This run uses the ASAP7 PDK with modified .lib files. The gates' delay, capacitance and power values were changed, so the results differ from those of the original ASAP7. The other PDK files (.lef, .gds, wire RC) are unchanged.

--- src/rtl/next_pc_controller_pkg.sv ---
// Shared definitions for the next-PC controller: adder select codes, FSM states
// and the target-source priority helper.
package next_pc_controller_pkg;

  // Next-PC adder source select
  localparam logic [1:0] ADDCTL_BRANCH = 2'd0;
  localparam logic [1:0] ADDCTL_JR     = 2'd1;
  localparam logic [1:0] ADDCTL_JUMP   = 2'd2;

  // Controller states
  typedef enum logic [1:0] {
    S_IDLE  = 2'd0,
    S_HOLD  = 2'd1,
    S_FLUSH = 2'd2
  } state_e;

  // Target source priority: jump > jr > taken branch.
  function automatic logic [1:0] sel_for(input logic jump, input logic jr);
    logic [1:0] sel;
    if (jump) begin
      sel = ADDCTL_JUMP;
    end else if (jr) begin
      sel = ADDCTL_JR;
    end else begin
      sel = ADDCTL_BRANCH;
    end
    return sel;
  endfunction

endpackage

--- src/rtl/sat_counter.sv ---
// Saturating up-counter with synchronous clear; holds at all-ones.
module sat_counter #(
  parameter int unsigned W = 16
) (
  input  logic         clk,
  input  logic         rst_n,
  input  logic         inc,
  input  logic         clr,
  output logic [W-1:0] count
);

  logic [W-1:0] cnt_q;

  // Count state: clear wins over increment, increment stops at all-ones
  always_ff @(posedge clk or negedge rst_n) begin
    if (!rst_n) begin
      cnt_q <= '0;
    end else if (clr) begin
      cnt_q <= '0;
    end else if (inc && (cnt_q != '1)) begin
      cnt_q <= cnt_q + W'(1);
    end
  end

  assign count = cnt_q;

endmodule

--- src/rtl/next_pc_controller.sv ---
// Next-PC controller: turns EX-stage branch/jump resolution into the next-PC adder
// select, a PC redirect strobe and a pipeline flush window. A redirect requested
// while the front end is stalled is parked in HOLD until the stall lifts.
module next_pc_controller
  import next_pc_controller_pkg::*;
#(
  parameter int unsigned FLUSH_CYCLES = 2,
  parameter int unsigned CNT_W        = 16
) (
  input  logic             Clk,
  input  logic             Reset_n,
  input  logic             ex_valid_i,
  input  logic             ex_branch_i,
  input  logic             ex_taken_i,
  input  logic             ex_jr_i,
  input  logic             ex_jump_i,
  input  logic             pc_stall_i,
  output logic [1:0]       adder_ctrl_o,
  output logic             redirect_o,
  output logic             flush_o,
  output logic             busy_o,
  output logic             multi_err_o,
  output logic [CNT_W-1:0] redirect_cnt_o
);

  // Remaining unstalled FLUSH cycles after the redirect cycle itself
  localparam logic [2:0] FLUSH_INIT = 3'(FLUSH_CYCLES - 1);
  localparam bit         HAS_FLUSH  = (FLUSH_CYCLES > 1);

  state_e     state_q, state_d;
  logic [1:0] sel_q, sel_d;
  logic [2:0] fcnt_q, fcnt_d;
  logic       merr_q, merr_d;

  logic       br_taken;
  logic       req;
  logic       multi;
  logic [1:0] new_sel;

  assign br_taken = ex_branch_i & ex_taken_i;
  assign req      = ex_valid_i & (ex_jump_i | ex_jr_i | br_taken);
  assign multi    = ex_valid_i &
                    ((ex_jump_i & ex_jr_i) | (ex_jump_i & br_taken) | (ex_jr_i & br_taken));
  assign new_sel  = sel_for(ex_jump_i, ex_jr_i);

  // State, selection, flush counter and sticky error registers
  always_ff @(posedge Clk or negedge Reset_n) begin
    if (!Reset_n) begin
      state_q <= S_IDLE;
      sel_q   <= ADDCTL_BRANCH;
      fcnt_q  <= '0;
      merr_q  <= 1'b0;
    end else begin
      state_q <= state_d;
      sel_q   <= sel_d;
      fcnt_q  <= fcnt_d;
      merr_q  <= merr_d;
    end
  end

  // Next-state and Mealy outputs
  always_comb begin
    state_d      = state_q;
    sel_d        = sel_q;
    fcnt_d       = fcnt_q;
    merr_d       = merr_q | multi;
    adder_ctrl_o = sel_q;
    redirect_o   = 1'b0;
    flush_o      = 1'b0;

    unique case (state_q)
      S_IDLE: begin
        if (req) begin
          sel_d        = new_sel;
          adder_ctrl_o = new_sel;
          if (pc_stall_i) begin
            state_d = S_HOLD;
          end else begin
            redirect_o = 1'b1;
            flush_o    = 1'b1;
            if (HAS_FLUSH) begin
              state_d = S_FLUSH;
              fcnt_d  = FLUSH_INIT;
            end
          end
        end
      end

      S_HOLD: begin
        // Parked redirect; younger EX requests are on the wrong path
        if (!pc_stall_i) begin
          redirect_o = 1'b1;
          flush_o    = 1'b1;
          if (HAS_FLUSH) begin
            state_d = S_FLUSH;
            fcnt_d  = FLUSH_INIT;
          end else begin
            state_d = S_IDLE;
          end
        end
      end

      S_FLUSH: begin
        flush_o = 1'b1;
        // Only unstalled cycles actually clear a pipeline slot
        if (!pc_stall_i) begin
          fcnt_d = fcnt_q - 3'd1;
          if (fcnt_q <= 3'd1) begin
            state_d = S_IDLE;
            fcnt_d  = '0;
          end
        end
      end

      default: begin
        state_d = S_IDLE;
      end
    endcase
  end

  assign busy_o      = (state_q != S_IDLE);
  assign multi_err_o = merr_q;

  sat_counter #(
    .W (CNT_W)
  ) u_redirect_cnt (
    .clk   (Clk),
    .rst_n (Reset_n),
    .inc   (redirect_o),
    .clr   (1'b0),
    .count (redirect_cnt_o)
  );

endmodule

--- config.mk ---
export PLATFORM = asap7
export DESIGN_NAME = next_pc_controller
export DESIGN_NICKNAME = d
export VERILOG_FILES = /design/src/rtl/next_pc_controller_pkg.sv /design/src/rtl/sat_counter.sv /design/src/rtl/next_pc_controller.sv
export SDC_FILE = /design/constraint.sdc
export NUM_CORES = 1
export LEC_CHECK = 0
export ABC_AREA = 1
export BUFFER_PORTS_ARGS = -buffer_cell BUFx2_ASAP7_75t_R
export CORE_MARGIN = 2
export CORE_UTILIZATION = 50
export CORNER = WC
export CTS_BUF_LIST = BUFx16f_ASAP7_75t_R
export DETAILED_ROUTE_END_ITERATION = 8
export PLACE_DENSITY = 0.85
export SLEW_MARGIN = 0
export SYNTH_ARGS = -nofsm -noshare
export SYNTH_HDL_FRONTEND = slang
export SYNTH_SLANG_ARGS = --single-unit
export WC_NLDM_LIB_FILES = /design/modified/asap7sc7p5t_AO_RVT_SS_nldm_211120.lib /design/modified/asap7sc7p5t_INVBUF_RVT_SS_nldm_220122.lib /design/modified/asap7sc7p5t_OA_RVT_SS_nldm_211120.lib /design/modified/asap7sc7p5t_SIMPLE_RVT_SS_nldm_211120.lib /design/modified/asap7sc7p5t_SEQ_RVT_SS_nldm_220123.lib
--- constraint.sdc ---
# times in ps, capacitances in fF
create_clock -name Clk -period 1530 [get_ports Clk]
set_input_delay 76.5 -clock Clk [delete_from_list [all_inputs] [get_ports Clk]]
set_output_delay 76.5 -clock Clk [all_outputs]
set_load 1 [all_outputs]
--- asap7_excerpts/config.mk ---
# Excerpt of asap7/config.mk
# The design's config.mk overrides what is set with ?=.
export DONT_USE_CELLS          = *x1p*_ASAP7* *xp*_ASAP7*
export DONT_USE_CELLS          += SDF* ICG*
export IO_PLACER_H             ?= M4
export IO_PLACER_V             ?= M5
export PLACE_DENSITY ?= 0.60
export MIN_ROUTING_LAYER       ?= M2
export MIN_CLK_ROUTING_LAYER   ?= M4
export MAX_ROUTING_LAYER       ?= M7
--- asap7_excerpts/tech.lef ---
# Excerpt of asap7/lef/asap7_tech_1x_201209.lef
LAYER M1
  TYPE ROUTING ;
  DIRECTION VERTICAL ;
  PITCH 0.036 ;
  WIDTH 0.018 ;
END M1
LAYER M2
  TYPE ROUTING ;
  DIRECTION HORIZONTAL ;
  WIDTH 0.018 ;
  PITCH 0.045 0.036 ;
END M2
LAYER M3
  TYPE ROUTING ;
  DIRECTION VERTICAL ;
  PITCH 0.036 ;
  WIDTH 0.018 ;
END M3
LAYER M4
  TYPE ROUTING ;
  DIRECTION HORIZONTAL ;
  PITCH 0.048 ;
  WIDTH 0.024 ;
END M4
LAYER M5
  TYPE ROUTING ;
  DIRECTION VERTICAL ;
  PITCH 0.048 ;
  WIDTH 0.024 ;
END M5
LAYER M6
  TYPE ROUTING ;
  DIRECTION HORIZONTAL ;
  PITCH 0.064 ;
  WIDTH 0.032 ;
END M6
LAYER M7
  TYPE ROUTING ;
  DIRECTION VERTICAL ;
  PITCH 0.064 ;
  WIDTH 0.032 ;
  TYPE ROUTING ;
  DIRECTION VERTICAL ;
END M7
# Excerpt of asap7/lef/asap7sc7p5t_28_R_1x_220121a.lef
SITE asap7sc7p5t
  CLASS CORE ;
  SIZE 0.054 BY 0.270 ;
END asap7sc7p5t
--- asap7_excerpts/setRC.tcl ---
# Excerpt of asap7/setRC.tcl
# Resistance in kohm and capacitance in fF, per um of wire. Final timing uses extracted values instead.
set_layer_rc -layer M2 -resistance 4.62311E-02 -capacitance 1.84542E-01
set_layer_rc -layer M3 -resistance 3.63251E-02 -capacitance 1.53955E-01
set_layer_rc -layer M4 -resistance 2.03083E-02 -capacitance 1.89434E-01
set_layer_rc -layer M5 -resistance 1.93005E-02 -capacitance 1.71593E-01
set_layer_rc -layer M6 -resistance 1.18619E-02 -capacitance 1.76146E-01
set_layer_rc -layer M7 -resistance 1.25311E-02 -capacitance 1.47030E-01
set_wire_rc -signal -resistance 3.23151E-02 -capacitance 1.73323E-01
set_wire_rc -clock -resistance 5.13971E-02 -capacitance 1.44549E-01
--- asap7_excerpts/modified/cells.lib ---
/* modified .lib: these are not the original PDK's values */
/* Excerpt of the modified library that the flow read. It holds, for a selection of cell families,
   the type with the most instances after synthesis of the first run. Some cells of the worst setup
   path after layout of the first run are included. Some of that path's arcs have their delay table,
   with only the index points near the path's slews and loads. Where several tables fit an arc's
   edges, the slowest sets its delay; tables that set no delay on this path are left out. Further
   tables are examples, with their first few index points only. All files have the units and
   conditions of the first. Other cells, attributes and tables are omitted. */
/* /design/modified/asap7sc7p5t_AO_RVT_SS_nldm_211120.lib (modified) */
library (asap7sc7p5t_AO_RVT_SS_nldm_211120) {
  delay_model : table_lookup;
  capacitive_load_unit (1,ff);
  leakage_power_unit : "1pW";
  time_unit : "1ps";
  voltage_unit : "1V";
  nom_voltage : 0.63;
  lu_table_template (delay_template_7x7_x1) {
    variable_1 : input_net_transition;
    variable_2 : total_output_net_capacitance;
  }
  power_lut_template (power_template_7x7_x1) {
    variable_1 : input_transition_time;
    variable_2 : total_output_net_capacitance;
  }
  cell (AO21x1_ASAP7_75t_R) {
    area : 0.08748;
    leakage_power () {
      value : 1850.86;
    }
    pin (Y) {
      direction : output;
      function : "(A1 * A2) + (B)";
      internal_power () {
        related_pin : "B";
        when : "(!A1 * !A2)";
        rise_power (power_template_7x7_x1) {
          index_1 ("5, 10");
          index_2 ("0.72, 1.44");
          values ( \
            "0.113117, 0.116828", \
            "0.109841, 0.113695" \
          );
        }
      }
    }
    pin (A1) {
      direction : input;
      capacitance : 0.524796;
    }
    pin (A2) {
      direction : input;
      capacitance : 0.538817;
    }
    pin (B) {
      direction : input;
      capacitance : 0.539724;
    }
  }
  cell (AOI21x1_ASAP7_75t_R) {
    area : 0.11664;
    pin (Y) {
      direction : output;
      function : "(!A1 * !B) + (!A2 * !B)";
      timing () {
        related_pin : "B";
        timing_sense : negative_unate;
        timing_type : combinational;
        when : "(A1 * !A2)";
        cell_rise (delay_template_7x7_x1) {
          index_1 ("10, 20, 40");
          index_2 ("5.76, 11.52, 23.04");
          values ( \
            "49.3987, 86.1695, 159.771", \
            "52.415, 89.1562, 162.795", \
            "58.888, 95.792, 169.351" \
          );
        }
      }
    }
    pin (A1) {
      direction : input;
      capacitance : 1.05004;
    }
    pin (A2) {
      direction : input;
      capacitance : 0.903059;
    }
    pin (B) {
      direction : input;
      capacitance : 1.08768;
    }
  }
}
/* /design/modified/asap7sc7p5t_INVBUF_RVT_SS_nldm_220122.lib (modified) */
library (asap7sc7p5t_INVBUF_RVT_SS_nldm_211120) {
  lu_table_template (delay_template_7x7_x1) {
    variable_1 : input_net_transition;
    variable_2 : total_output_net_capacitance;
  }
  cell (BUFx2_ASAP7_75t_R) {
    area : 0.0729;
    pin (Y) {
      direction : output;
      function : "A";
      timing () {
        related_pin : "A";
        timing_sense : positive_unate;
        timing_type : combinational;
        cell_rise (delay_template_7x7_x1) {
          index_1 ("160, 320");
          index_2 ("1.44, 2.88, 5.76");
          values ( \
            "89.5683, 98.059, 112.582", \
            "117.364, 126.963, 142.356" \
          );
        }
      }
    }
    pin (A) {
      direction : input;
      capacitance : 0.633125;
    }
  }
  cell (BUFx6f_ASAP7_75t_R) {
    area : 0.1458;
    leakage_power () {
      value : 7524.75;
    }
    pin (Y) {
      direction : output;
      function : "A";
    }
    pin (A) {
      direction : input;
      capacitance : 1.39905;
    }
  }
  cell (INVx1_ASAP7_75t_R) {
    area : 0.04374;
    leakage_power () {
      value : 1336.53;
    }
    pin (Y) {
      direction : output;
      function : "!A";
      timing () {
        related_pin : "A";
        timing_sense : negative_unate;
        timing_type : combinational;
        cell_fall (delay_template_7x7_x1) {
          index_1 ("20, 40, 80");
          index_2 ("0.72, 1.44, 2.88");
          values ( \
            "18.5166, 23.9958, 33.7196", \
            "24.9684, 32.7116, 44.3746", \
            "33.6722, 44.8343, 61.1986" \
          );
        }
      }
    }
    pin (A) {
      direction : input;
      capacitance : 0.700307;
    }
  }
}
/* /design/modified/asap7sc7p5t_OA_RVT_SS_nldm_211120.lib (modified) */
library (asap7sc7p5t_OA_RVT_SS_nldm_211120) {
  lu_table_template (delay_template_7x7_x1) {
    variable_1 : input_net_transition;
    variable_2 : total_output_net_capacitance;
  }
  cell (OA211x2_ASAP7_75t_R) {
    area : 0.11664;
    leakage_power () {
      value : 3434.42;
    }
    pin (Y) {
      direction : output;
      function : "(A1 * B * C) + (A2 * B * C)";
      timing () {
        related_pin : "A1";
        timing_sense : positive_unate;
        timing_type : combinational;
        cell_rise (delay_template_7x7_x1) {
          index_1 ("5, 10");
          index_2 ("1.44, 2.88, 5.76");
          values ( \
            "51.4541, 60.3274, 75.1807", \
            "53.3411, 62.1927, 77.0639" \
          );
        }
      }
    }
    pin (A1) {
      direction : input;
      capacitance : 0.520396;
    }
    pin (A2) {
      direction : input;
      capacitance : 0.553613;
    }
    pin (B) {
      direction : input;
      capacitance : 0.419683;
    }
    pin (C) {
      direction : input;
      capacitance : 0.431429;
    }
  }
}
/* /design/modified/asap7sc7p5t_SIMPLE_RVT_SS_nldm_211120.lib (modified) */
library (asap7sc7p5t_SIMPLE_RVT_SS_nldm_211120) {
  lu_table_template (delay_template_7x7_x1) {
    variable_1 : input_net_transition;
    variable_2 : total_output_net_capacitance;
  }
  power_lut_template (power_template_7x7_x1) {
    variable_1 : input_transition_time;
    variable_2 : total_output_net_capacitance;
  }
  cell (AND2x2_ASAP7_75t_R) {
    area : 0.08748;
    leakage_power () {
      value : 2845.66;
    }
    pin (Y) {
      direction : output;
      function : "(A * B)";
      timing () {
        related_pin : "A";
        timing_sense : positive_unate;
        timing_type : combinational;
        cell_rise (delay_template_7x7_x1) {
          index_1 ("5, 10");
          index_2 ("1.44, 2.88");
          values ( \
            "42.4974, 51.0186", \
            "44.639, 53.156" \
          );
        }
      }
    }
    pin (A) {
      direction : input;
      capacitance : 0.653344;
    }
    pin (B) {
      direction : input;
      capacitance : 0.715966;
    }
  }
  cell (NAND2x1_ASAP7_75t_R) {
    area : 0.08748;
    leakage_power () {
      value : 1285.07;
    }
    pin (Y) {
      direction : output;
      function : "(!A) + (!B)";
      timing () {
        related_pin : "A";
        timing_sense : negative_unate;
        timing_type : combinational;
        cell_rise (delay_template_7x7_x1) {
          index_1 ("5, 10");
          index_2 ("0.72, 1.44");
          values ( \
            "16.1529, 21.2748", \
            "17.9272, 23.0931" \
          );
        }
      }
      internal_power () {
        related_pin : "B";
        rise_power (power_template_7x7_x1) {
          index_1 ("5, 10");
          index_2 ("0.72, 1.44");
          values ( \
            "0.165672, 0.170854", \
            "0.158868, 0.165357" \
          );
        }
      }
    }
    pin (A) {
      direction : input;
      capacitance : 1.07288;
    }
    pin (B) {
      direction : input;
      capacitance : 1.07236;
    }
  }
  cell (NOR2x1_ASAP7_75t_R) {
    area : 0.08748;
    leakage_power () {
      value : 2434.55;
    }
    pin (Y) {
      direction : output;
      function : "(!A * !B)";
      timing () {
        related_pin : "B";
        timing_sense : negative_unate;
        timing_type : combinational;
        cell_rise (delay_template_7x7_x1) {
          index_1 ("40, 80");
          index_2 ("0.72, 1.44, 2.88");
          values ( \
            "19.6735, 25.7874, 35.4819", \
            "24.3996, 32.4409, 45.5635" \
          );
        }
      }
    }
    pin (A) {
      direction : input;
      capacitance : 1.29748;
    }
    pin (B) {
      direction : input;
      capacitance : 1.3188;
    }
  }
  cell (OR4x1_ASAP7_75t_R) {
    area : 0.10206;
    leakage_power () {
      value : 1756.02;
    }
    pin (Y) {
      direction : output;
      function : "(A) + (B) + (C) + (D)";
      timing () {
        related_pin : "A";
        timing_sense : positive_unate;
        timing_type : combinational;
        cell_rise (delay_template_7x7_x1) {
          index_1 ("5, 10");
          index_2 ("0.72, 1.44");
          values ( \
            "25.7132, 32.2222", \
            "28.2128, 34.723" \
          );
        }
      }
    }
    pin (A) {
      direction : input;
      capacitance : 0.725724;
    }
    pin (B) {
      direction : input;
      capacitance : 0.667943;
    }
    pin (C) {
      direction : input;
      capacitance : 0.662667;
    }
    pin (D) {
      direction : input;
      capacitance : 0.687679;
    }
  }
  cell (TIEHIx1_ASAP7_75t_R) {
    area : 0.04374;
    leakage_power () {
      value : 1.18495;
    }
    pin (H) {
      direction : output;
      function : "1";
    }
  }
  cell (XOR2x2_ASAP7_75t_R) {
    area : 0.16038;
    leakage_power () {
      value : 4871.46;
    }
    pin (Y) {
      direction : output;
      function : "(A * !B) + (!A * B)";
      timing () {
        related_pin : "A";
        timing_sense : positive_unate;
        timing_type : combinational;
        when : "!B";
        cell_rise (delay_template_7x7_x1) {
          index_1 ("5, 10, 20");
          index_2 ("1.44, 2.88, 5.76");
          values ( \
            "40.4958, 47.9808, 60.8774", \
            "42.2814, 49.7504, 62.6379", \
            "45.3574, 52.8261, 65.6929" \
          );
        }
      }
    }
    pin (A) {
      direction : input;
      capacitance : 0.991288;
    }
    pin (B) {
      direction : input;
      capacitance : 1.05435;
    }
  }
}
/* /design/modified/asap7sc7p5t_SEQ_RVT_SS_nldm_220123.lib (modified) */
library (asap7sc7p5t_SEQ_RVT_SS_nldm_220123) {
  lu_table_template (delay_template_7x7) {
    variable_1 : input_net_transition;
    variable_2 : total_output_net_capacitance;
  }
  power_lut_template (passive_power_template_7x1) {
    variable_1 : input_transition_time;
  }
  cell (DFFASRHQNx1_ASAP7_75t_R) {
    area : 0.37908;
    leakage_power () {
      value : 4084.48;
    }
    pin (QN) {
      direction : output;
      function : "IQN";
      timing () {
        related_pin : "CLK";
        timing_sense : non_unate;
        timing_type : rising_edge;
        cell_rise (delay_template_7x7) {
          index_1 ("20, 40, 80");
          index_2 ("1.44, 2.88, 5.76");
          values ( \
            "98.9284, 113.892, 138.66", \
            "106.612, 121.572, 146.349", \
            "118.71, 133.673, 158.45" \
          );
        }
      }
    }
    pin (CLK) {
      direction : input;
      capacitance : 0.420963;
      internal_power () {
        when : "(!D * !RESETN * !SETN * !QN)";
        rise_power (passive_power_template_7x1) {
          index_1 ("5, 10");
          values ( \
            "0.246231, 0.244407" \
          );
        }
      }
    }
    pin (D) {
      direction : input;
      capacitance : 0.511977;
    }
    pin (RESETN) {
      direction : input;
      capacitance : 0.682904;
    }
    pin (SETN) {
      direction : input;
      capacitance : 0.995618;
    }
    ff (IQN,IQNN) {
      clear : "!SETN";
      clocked_on : "CLK";
      next_state : "!D";
      preset : "!RESETN";
    }
  }
}
(results with the modified .lib)
== Use of the excerpt's cells after synthesis of the first run ==
Instances and area
  NAND2x1: count 31, total area 2.712 um^2
  INVx1: count 26, total area 1.137 um^2
  DFFASRHQNx1: count 24, total area 9.098 um^2
  AO21x1: count 24, total area 2.100 um^2
  NOR2x1: count 24, total area 2.100 um^2
  AOI21x1: count 15, total area 1.750 um^2
  XOR2x2: count 8, total area 1.283 um^2
  BUFx6f: count 4, total area 0.583 um^2
  AND2x2: count 2, total area 0.175 um^2
  OA211x2: count 1, total area 0.117 um^2
  OR4x1: count 1, total area 0.102 um^2
  BUFx2: count 1, total area 0.073 um^2
  TIEHIx1: count 1, total area 0.044 um^2
  types not in the excerpt (12): count 24, total area 3.455 um^2
  all cells: count 186, total area 24.728 um^2

== Cell delays on the worst setup path of the routed design of the first run ==
Loads are pin plus wire capacitance. Wire resistance can move a delay away from a plain table lookup.
Start of the path
  kind: register to output
  launch clock arrival: 78.7 ps
Arc by arc
  DFFASRHQNx1: timing arc CLK->QN, edges rise->rise, input wire delay 0.0 ps, input transition 22.5 ps, fanout 3, output load 2.40 fF, arc delay 109.8 ps
  INVx1: timing arc A->Y, edges rise->fall, input wire delay 0.2 ps, input transition 62.2 ps, fanout 2, output load 2.47 fF, arc delay 49.5 ps
  NOR2x1: timing arc B->Y, edges fall->rise, input wire delay 0.1 ps, input transition 55.1 ps, fanout 2, output load 2.35 fF, arc delay 35.1 ps
  INVx1: timing arc A->Y, edges rise->fall, input wire delay 0.1 ps, input transition 47.4 ps, fanout 1, output load 1.10 fF, arc delay 31.0 ps
  AOI21x1: timing arc B->Y, edges fall->rise, input wire delay 0.0 ps, input transition 31.8 ps, fanout 15, output load 13.79 fF, arc delay 105.2 ps
  BUFx2: timing arc A->Y, edges rise->rise, input wire delay 6.0 ps, input transition 217.5 ps, fanout 1, output load 1.21 fF, arc delay 98.1 ps
At the end point
  data arrival time: 514.3 ps
  data required time: 1453.5 ps
  path slack: 939.2 ps

(results with the modified .lib)
==> impl_metrics.py, run 1 <==
metrics = {
    "routing": {
        "ant_nets": 0,
        "first_iter_violations": 29,
        "wl_per_cell_um": 1.49,
        "drc_errors": 0,
        "wl_m4_um": 33,
        "wl_m2_um": 157,
        "routed_wl_um": 425,
        "routed_via_density": 5.67,
        "vias": 1621,
        "routed-wl-m3_um": 211,
        "firstDrtPassIters": 2,
        "highest-signal-layer": "M5",
    },
    "clocking": {
        "cts-hold-fix-buffers": 0,
        "cts_setup_buffers": 0,
        "clkSlewWorstSetupHoldPaths_ps": 23,
        "cts.sinks": 24,
        "cts_htree_levels": 1,
        "cts_tree": "done",
        "clk_latency_ps": 79,
        "ctsResizeCount": 0,
        "cts_buffer_depth": 2,
        "numCtsBuffers": 3,
        "cts_root_buf": "BUFx16f",
    },
    "synth": {
        "ys_seq_area_share_pct": 36.8,
        "synth_warnings": 1,
        "synth.cell_area_sq_um": 24.7,
        "yosys.area_share.xor_xnor_pct": 5.84,
        "ys_types": 25,
        "synth.avg_cell_area_sq_um": 0.133,
        "synth_comb_area_leader": "simple AND/OR/NAND/NOR gates",
        "yosys.area_share.simple_pct": 30.6,
        "syn_inst": 186,
        "ys_seq_elements": 24,
        "synth_compound_area_share_pct": 18.5,
        "synth_fa_ha_area_share_pct": 0,
    },
    "setup_path": {
        "rr_startpoint": "u_redirect_cnt.count[9]$_DFFE_PN0P_",
        "max_stage_delay_ps": 110,
        "cp_top_family": "buffers and inverters",
        "cp_slowest_cell": "DFFASRHQNx1",
        "arrival_ps": 514,
        "cp.depth": 5,
        "critPathLaunchType": "flip-flop",
        "path_class": "reg -> out",
        "path_buf_inv": 3,
        "r2r_cells": 6,
        "critPathMostFrequentCell": "INVx1",
        "critical_path_peak_fanout": 15,
        "crit_start": "state_q[1]$_DFFE_PN0P_",
        "critPathRequiredTime_ps": 1454,
        "crit_path_end_kind": "output port",
        "path_cells": "INVx1, NOR2x1, INVx1, AOI21x1, BUFx2",
    },
    "power_and_ir_drop": {
        "power.switching_mw": 0.0296,
        "p_per_area_nw_per_um2": 3020,
        "power.internal_mw": 0.0592,
        "comb_power_share_pct": 40.6,
        "pwr-share-clk_pct": 25.6,
        "swShare_pct": 33.2,
        "ir_worst_vdd_mv": 0.821,
        "pwr-share-seq_pct": 33.8,
        "leakage_nw": 371,
    },
    "timing": {
        "rsz0062_at_grt": "no",
        "min_period_ps": 591,
        "worst_slew_pin_slew_ps": 253,
        "setup_tns_ps": 0,
        "drv_slew": 0,
        "max_clock_freq_ghz": 1.69,
        "relSlewSlack_pct": 20.8,
        "clock_skew_ps": 3.39,
        "fin_crit_sh_pct": 38.6,
        "setup_violations": 0,
        "hold_violations": 0,
    },
    "grt": {
        "grt_pass1_vias": 1580,
        "grt_pass1_wl_um": 717,
        "grt_overflow": 0,
        "grt_start_max_net_pins": 25,
        "grt.total_usage_pct": 4.41,
    },
    "die": {
        "fp.dieH_um": 11.0,
        "die_x_um": 11.0,
        "start_util_pct": 52.6,
        "core_area_sq_um": 47.0,
        "dieArea_sq_um": 122,
        "rows": 25,
        "num_io_pins": 30,
    },
    "finish": {
        "antenna_cells": 0,
        "seq_area_sq_um": 9.10,
        "final_common_cell": "NAND2x1",
        "drive_above_1_share_pct": 24.2,
        "final_cell_mix": "NAND2x1 (31), BUFx2 (29), INVx1 (27)",
        "fill_cells": 264,
        "multi_input_comb_area_sq_um": 13.6,
        "stdcell_area_sq_um": 29.6,
        "areaGrowthSynthToFinish_pct": 19.6,
        "fin_nets": 245,
    },
    "placement": {
        "placed_area_sq_um": 28.6,
        "io_buffer_count": 29,
        "hpwl_um": 336,
        "place.gp.congestion": 0.538,
    },
    "job": {
        "maxCapViolCount": 0,
    },
    "outcome": {
        "status": "complete, no violations",
    },
    "min_path": {
        "hold_class": "in -> async",
    },
}
[kinds of logic after synthesis]
group / after synthesis
AOI/OAI and AO/OA: 44
xor gates and xnor gates: 9
other: 1
buffers and inverters: 34
and+or+nand+nor: 74
DFF: 24
[synth_stat cells]
| cell type | n | share of area (%) |
|---|---|---|
| NAND2x1 | 31 | 11 |
| INVx1 | 26 | 4.6 |
| AO21x1 | 24 | 8.5 |
| DFFASRHQNx1 | 24 | 37 |
| NOR2x1 | 24 | 8.5 |
| AOI21x1 | 15 | 7.1 |
| XOR2x2 | 8 | 5.2 |
| NAND2x2 | 5 | 2.9 |
| NOR2x2 | 5 | 2.9 |
| BUFx6f | 4 | 2.4 |
| NAND3x1 | 4 | 2.6 |
| AND2x2 | 2 | 0.71 |
| AOI211x1 | 2 | 1.4 |
| AND3x1 | 1 | 0.35 |
| AO22x1 | 1 | 0.53 |
| BUFx2 | 1 | 0.29 |
| BUFx3 | 1 | 0.35 |
| INVx2 | 1 | 0.24 |
| INVx3 | 1 | 0.29 |
| NAND3x2 | 1 | 1.2 |
| OA211x2 | 1 | 0.47 |
| OAI21x1 | 1 | 0.47 |
| OR4x1 | 1 | 0.41 |
| TIEHIx1 | 1 | 0.18 |
| XNOR2x2 | 1 | 0.65 |
[per-layer routing]
metal,track usage (%),up-vias
M1,-,653
M7,0,-
M3,8.84,82
M6,0,0
M2,9.24,865
M5,2.11,0
M4,1.24,21
[per-stage QoR]
step                      total power, mW  std cells  hold slack [ps]  util [%]  worst slack (ps)
after floorplan                    0.0604        209             45.1         -              1025
after global routing               0.0926        286             54.8      62.9               920
after CTS                          0.0900        286             51.8      62.9               936
after detailed placement           0.0672        282             94.3      60.7               977
after global placement             0.0666        282             93.5      60.7               989
final                              0.0892        286             48.4      62.9               939
[flip-flops by register name, summed over array words and instances, names as in the netlist]
signal                flops
fcnt_q                    3
multi_err_o               1
state_q                   2
u_redirect_cnt.count     16
sel_q                     2
[final timing paths]
path | endpoint | slack [ps]
worst max register to register | u_redirect_cnt.count[7]$_DFFE_PN0P_ | 983
max in group asynchronous | u_redirect_cnt.count[11]$_DFFE_PN0P_ | 1436
worst min-delay path | fcnt_q[1]$_DFFE_PN0P_ | 48
worst min register to register | fcnt_q[2]$_DFFE_PN0P_ | 96
min in group Clk | sel_q[1]$_DFF_PN0_ | 55
worst max-delay path | redirect_o | 939
[area by class of cell]
type | instances | area share [%]
clock inverters | 1 | 0.148
tie cells | 24 | 3.55
inverters | 28 | 4.29
clock buffers | 3 | 3.25
well taps | 50 | 4.93
multi-input cells | 127 | 45.9
flip-flops and latches | 24 | 30.8
repair buffers | 29 | 7.15
[worst reg2reg max path, stage by stage, from the launching register on]
cell	delay (ps)
DFFASRHQNx1	164
NOR2x2	60
NAND2x2	44
NOR2x2	32
AOI21x1	122
NAND2x1	58
NAND2x2	34
[power groups by stage]
stage               logic (mW)  registers, mW  clock network (mW)
floorplan               0.0326         0.0278                   0
global placement        0.0363         0.0303                   0
detailed placement      0.0366         0.0305                   0
CTS                     0.0367         0.0303              0.0230
global route            0.0383         0.0307              0.0236
finish                  0.0362         0.0301              0.0228
No activity file was read; power rests on OpenSTA's default activity.
==> run 2: changes to the inputs <==
- PLACE_DENSITY: 0.85 -> 0.88
- clock period: 1530 -> 470 ps (I/O delays scaled with it)
(results with the modified .lib)
==> run 2 against run 1 <==
Net effect: clock power grew to 3.4 times the previous value; global-route usage increased by 0.15 points; count of clock-buffer cells in the layout unchanged; clock skew grew 0.57 ps; core utilization grew 4.6 points; flip-flop and latch count is the same; critical path depth increased by 1; routed wire length up 4.9%; via count up 6.7%; critical endpoint unchanged; largest power group unchanged.
==> impl_metrics.py, run 2 (synthesized netlist as in run 1, its figures left out) <==
metrics = {
    "grt": {
        "grt_start_max_net_pins": 25,
        "gr-usage-m4_pct": 1.66,
        "busiest_layer": "M2",
        "use_m2_pct": 9.82,
        "grt_pass1_vias": 1607,
        "grt_pass1_wl_um": 742,
        "grt_overflow": 0,
        "grt.total_usage_pct": 4.56,
        "grt_use_m3_pct": 9.22,
    },
    "placement": {
        "io_buffer_count": 29,
        "hpwl_um": 359,
        "placed_area_sq_um": 29.9,
        "place.gp.congestion": 0.534,
    },
    "setup_path": {
        "path_class": "reg -> out",
        "arrival_ps": 435,
        "critPathLaunchType": "flip-flop",
        "r2r_cells": 8,
        "rr_startpoint": "state_q[1]$_DFFE_PN0P_",
        "critPathRequiredTime_ps": 447,
        "crit_path_end_kind": "output port",
        "crit_start": "state_q[1]$_DFFE_PN0P_",
        "critical_path_peak_fanout": 7,
    },
    "timing": {
        "worst_slew_pin_slew_ps": 231,
        "drv_slew": 0,
        "min_period_ps": 459,
        "relSlewSlack_pct": 27.9,
        "clock_skew_ps": 3.95,
        "setup_violations": 0,
        "hold_violations": 0,
        "fin_crit_sh_pct": 97.6,
        "max_clock_freq_ghz": 2.18,
    },
    "die": {
        "core_area_sq_um": 47.0,
        "die_x_um": 11.0,
        "rows": 25,
        "fp.dieH_um": 11.0,
        "start_util_pct": 52.6,
        "dieArea_sq_um": 122,
        "num_io_pins": 30,
    },
    "finish": {
        "final_common_cell": "BUFx2",
        "stdcell_area_sq_um": 31.7,
        "drive_above_1_share_pct": 33.1,
        "final_cell_mix": "BUFx2 (46), NAND2x1 (29)",
        "fin_nets": 269,
        "antenna_cells": 0,
        "largest_register_ffs": 16,
        "areaGrowthSynthToFinish_pct": 28.2,
    },
    "clocking": {
        "cts_root_buf": "BUFx16f",
        "cts_htree_levels": 1,
        "clkSlewWorstSetupHoldPaths_ps": 23,
        "numCtsBuffers": 3,
        "cts_tree": "done",
        "cts.sinks": 24,
        "clk_latency_ps": 80,
        "cts_buffer_depth": 2,
    },
    "min_path": {
        "min_path_cells": 2,
        "min_from": "ex_jump_i",
        "hold_class": "in -> reg",
    },
    "routing": {
        "drc_errors": 0,
        "first_iter_violations": 41,
        "routed-wl-m3_um": 227,
        "wl_m2_um": 160,
        "ant_nets": 0,
        "vias": 1730,
        "routed_wl_um": 446,
        "routed_via_density": 5.58,
        "wl_per_cell_um": 1.44,
        "wl_m4_um": 41,
        "firstDrtPassIters": 2,
    },
    "job": {
        "maxCapViolCount": 0,
    },
    "outcome": {
        "status": "complete, no violations",
    },
    "power_and_ir_drop": {
        "finalPower_mw": 0.314,
        "ir_worst_vdd_mv": 2.77,
        "leakage_nw": 431,
        "p_per_area_nw_per_um2": 9900,
    },
}
[run 2: changes by cell type in the layout (fill, tap and decap cells not counted)]
cell     before  now
INVx2         1    3
INVx1        27   24
BUFx2        29   46
BUFx6f        0    2
INVx3         1    2
BUFx3         0    5
NAND2x1      31   29
NAND2x2       5    7
[run 2: worst paths after layout]
kind                                                        end  slack [ps]
setup / recovery                                     redirect_o          11
hold / removal                               sel_q[1]$_DFF_PN0_           1
setup reg to reg                          fcnt_q[2]$_DFFE_PN0P_          16
hold reg to reg                           fcnt_q[2]$_DFFE_PN0P_          93
max in group asynchronous  u_redirect_cnt.count[14]$_DFFE_PN0P_         392
min in group asynchronous   u_redirect_cnt.count[1]$_DFFE_PN0P_          30
[run 2: final cells by class]
cell class	count	area (sq um)
clock inverter	1	0.0729
inverter	28	1.30
tap	50	1.46
fill	251	15.3
timing repair buffer	53	4.08
multi-input combinational	127	13.7
sequential	24	9.10
clock buffer	3	0.962
tie	24	1.05
[run 2: where the power goes]
part / internal [mW] / switching, mW / total [mW]
combinational: 0.0821 / 0.0663 / 0.149
sequential: 0.0695 / 0.0188 / 0.0884
clock: 0.0576 / 0.0191 / 0.0767
[run 2: routing by layer]
layer,up-vias,part of all wire (%)
M7,-,0
M6,0,0
M5,0,3.6
M4,22,9.2
M3,86,51
M2,921,36
M1,701,-
[run 2: repair_timing]
action,CTS,global route
endpoints found under the setup margin,3,4
setup buffers,2,5
hold buffers,1,0
pin swaps,0,1
resized for setup,5,3
hold endpoints to repair,24,0
[run 2: critical path: stages (launching register included)]
cell and delay [ps]:
DFFASRHQNx1 117, INVx2 41, NOR2x1 36, INVx2 27
AOI21x1 28, BUFx6f 58, BUFx3 47
[run 2: stage by stage]
stage / setup WS (ps) / hold slack (ps) / std cells / util (%) / setup TNS (ps)
6_report: 11.3 / 1.30 / 310 / 67.4 / 0
5_1_grt: -1.93 / 2.34 / 310 / 67.4 / -2.02
4_1_cts: 0.232 / 0.453 / 305 / 66.6 / 0
3_5_place_dp: 1.66 / 86.2 / 298 / 63.7 / 0
3_3_place_gp: 12.7 / 86.9 / 298 / 63.7 / 0
2_1_floorplan: -27.0 / -7.86 / 209 / - / -173
==> run 3: changes to the inputs <==
- PLACE_DENSITY: 0.88 -> 0.76
(results with the modified .lib)
==> run 3 against run 2 <==
Net effect: combinational power barely moved; global-route usage rose by 0.17 points; sequential power shrank 0.9%; final cell count shrank 0.32%; non-clock buffer count is 1 lower; routed wire length increased by 2.0%; critical endpoint is now adder_ctrl_o[0].
==> impl_metrics.py, run 3 (synthesized netlist as in run 1, its figures left out) <==
metrics = {
    "timing": {
        "relSlewSlack_pct": 26.9,
        "setup_violations": 0,
        "clock_skew_ps": 3.72,
        "drv_slew": 0,
        "rsz0062_at_grt": "no",
        "min_period_ps": 459,
        "hold_violations": 0,
        "max_clock_freq_ghz": 2.18,
        "fin_crit_sh_pct": 97.6,
        "worst_slew_pin_slew_ps": 234,
        "worst_hold_slack_ps": 2.52,
    },
    "finish": {
        "antenna_cells": 0,
        "final_common_cell": "BUFx2",
        "final_cell_mix": "BUFx2 (45), NAND2x1 (29), INVx1 (26)",
        "fin_nets": 268,
        "drive_above_1_share_pct": 32.0,
        "seq_area_sq_um": 9.10,
        "multi_input_comb_area_sq_um": 13.7,
        "instances_no_fill": 309,
        "fill_cells": 283,
        "stdcell_area_sq_um": 31.6,
        "largest_register_ffs": 16,
        "utilization_pct": 67.1,
        "areaGrowthSynthToFinish_pct": 27.7,
    },
    "routing": {
        "highest-signal-layer": "M5",
        "firstDrtPassIters": 3,
        "routed_wl_um": 455,
        "wl_m2_um": 162,
        "drc_errors": 0,
        "routed_via_density": 5.54,
        "wl_m4_um": 27,
        "ant_nets": 0,
        "vias": 1711,
        "routed-wl-m3_um": 242,
        "wl_per_cell_um": 1.47,
        "first_iter_violations": 70,
    },
    "power_and_ir_drop": {
        "comb_power_share_pct": 48.3,
        "ir_worst_vdd_mv": 3.02,
        "pwr-share-seq_pct": 27.9,
        "power.switching_mw": 0.103,
        "leakage_nw": 423,
        "pwr-share-clk_pct": 23.8,
        "swShare_pct": 32.9,
        "p_per_area_nw_per_um2": 9940,
        "power.internal_mw": 0.210,
    },
    "clocking": {
        "cts_tree": "done",
        "numCtsBuffers": 3,
        "clkSlewWorstSetupHoldPaths_ps": 22,
        "cts_buffer_depth": 2,
        "cts_root_buf": "BUFx16f",
        "cts.sinks": 24,
        "clk_latency_ps": 80,
        "cts_htree_levels": 1,
    },
    "setup_path": {
        "cp_slowest_cell": "DFFASRHQNx1",
        "critical_path_peak_fanout": 4,
        "critPathMostFrequentCell": "NOR2x1",
        "arrival_ps": 435,
        "critPathRequiredTime_ps": 447,
        "r2r_end": "u_redirect_cnt.count[4]$_DFFE_PN0P_",
        "max_stage_delay_ps": 117,
        "crit_path_end_kind": "output port",
        "r2r_slack_ps": 22,
        "path_cells": "BUFx3, NAND2x1, NOR2x1, NOR2x1, AO21x1, BUFx2",
        "rr_startpoint": "u_redirect_cnt.count[0]$_DFFE_PN0P_",
        "r2r_cells": 7,
        "critPathLaunchType": "flip-flop",
        "path_class": "reg -> out",
    },
    "die": {
        "fp.dieH_um": 11.0,
        "core_area_sq_um": 47.0,
        "die_x_um": 11.0,
        "rows": 25,
        "dieArea_sq_um": 122,
        "num_io_pins": 30,
        "start_util_pct": 52.6,
    },
    "placement": {
        "place.gp.congestion": 0.542,
        "io_buffer_count": 29,
        "hpwl_um": 363,
        "placedCellCount": 300,
        "placed_area_sq_um": 30.2,
    },
    "grt": {
        "grt.total_usage_pct": 4.73,
        "grt_pass1_wl_um": 763,
        "grt_start_max_net_pins": 25,
        "grt_overflow": 0,
        "grt_pass1_vias": 1656,
    },
    "job": {
        "maxCapViolCount": 0,
    },
    "min_path": {
        "min_from": "ex_jump_i",
        "hold_class": "in -> reg",
        "min_to": "sel_q[1]$_DFF_PN0_",
        "min_path_cells": 2,
    },
    "outcome": {
        "status": "complete, no violations",
    },
}
run 3: changes by cell type in the layout (fill, tap and decap cells not counted), sizes merged:
cell / previous run / this run
BUF: 56 / 55
run 3: critical path, delay by kind of cell (launching register included):
kind	cells	cell delay [ps]
DFF	1	117
and+or+nand+nor	3	96
AOI/OAI and AO/OA	1	32
buffers and inverters	2	111
run 3: area by class of cell:
type	count	share of cell area, %
multi-input combinational	127	43.4
sequential	24	28.8
timing repair buffer	52	12.6
tap	50	4.62
inverter	28	4.06
tie	24	3.33
clock buffer	3	3.05
clock inverter	1	0.139
run 3: how the worst max path moves through the flow:
stage / start / end / slack, ps / cells past startpoint
5_1_grt: state_q[1]$_DFFE_PN0P_ / adder_ctrl_o[1] / 0.06 / 6
4_1_cts: state_q[1]$_DFFE_PN0P_ / flush_o / 4 / 6
6_report: state_q[1]$_DFFE_PN0P_ / adder_ctrl_o[0] / 11 / 6
3_3_place_gp: state_q[1]$_DFFE_PN0P_ / u_redirect_cnt.count[7]$_DFFE_PN0P_ / 19 / 7
3_5_place_dp: state_q[1]$_DFFE_PN0P_ / u_redirect_cnt.count[7]$_DFFE_PN0P_ / 15 / 7
2_1_floorplan: u_redirect_cnt.count[1]$_DFFE_PN0P_ / u_redirect_cnt.count[8]$_DFFE_PN0P_ / -27 / 7
run 3: stage by stage:
step / total power [mW] / setup slack [ps] / TNS (ps)
after global placement: 0.237 / 19.2 / 0
after detailed placement: 0.238 / 15.3 / 0
after global routing: 0.324 / 0.0647 / 0
after CTS: 0.316 / 3.96 / 0
after floorplan: 0.198 / -27.0 / -173
final: 0.314 / 11.1 / 0
run 3: timing repair:
item	4_1_cts	5_1_grt
hold endpoints to repair	24	0
hold buffers	1	0
setup buffers	5	0
pin swaps	0	1
resized for setup	1	3
endpoints found under the setup margin	2	5
run 3: layer usage:
layer | GRT usage, % | up-vias
M7 | 0 | -
M6 | 0 | 0
M5 | 2.15 | 0
M4 | 1.08 | 24
M3 | 9.97 | 68
M2 | 9.66 | 920
M1 | - | 699
run 3: power by group through the flow:
stage	combinational, mW	clock (mW)	sequential (mW)
floorplan	0.107	0	0.0904
global placement	0.148	0	0.0886
detailed placement	0.149	0	0.0889
CTS	0.153	0.0749	0.0878
global route	0.158	0.0768	0.0886
finish	0.151	0.0746	0.0876
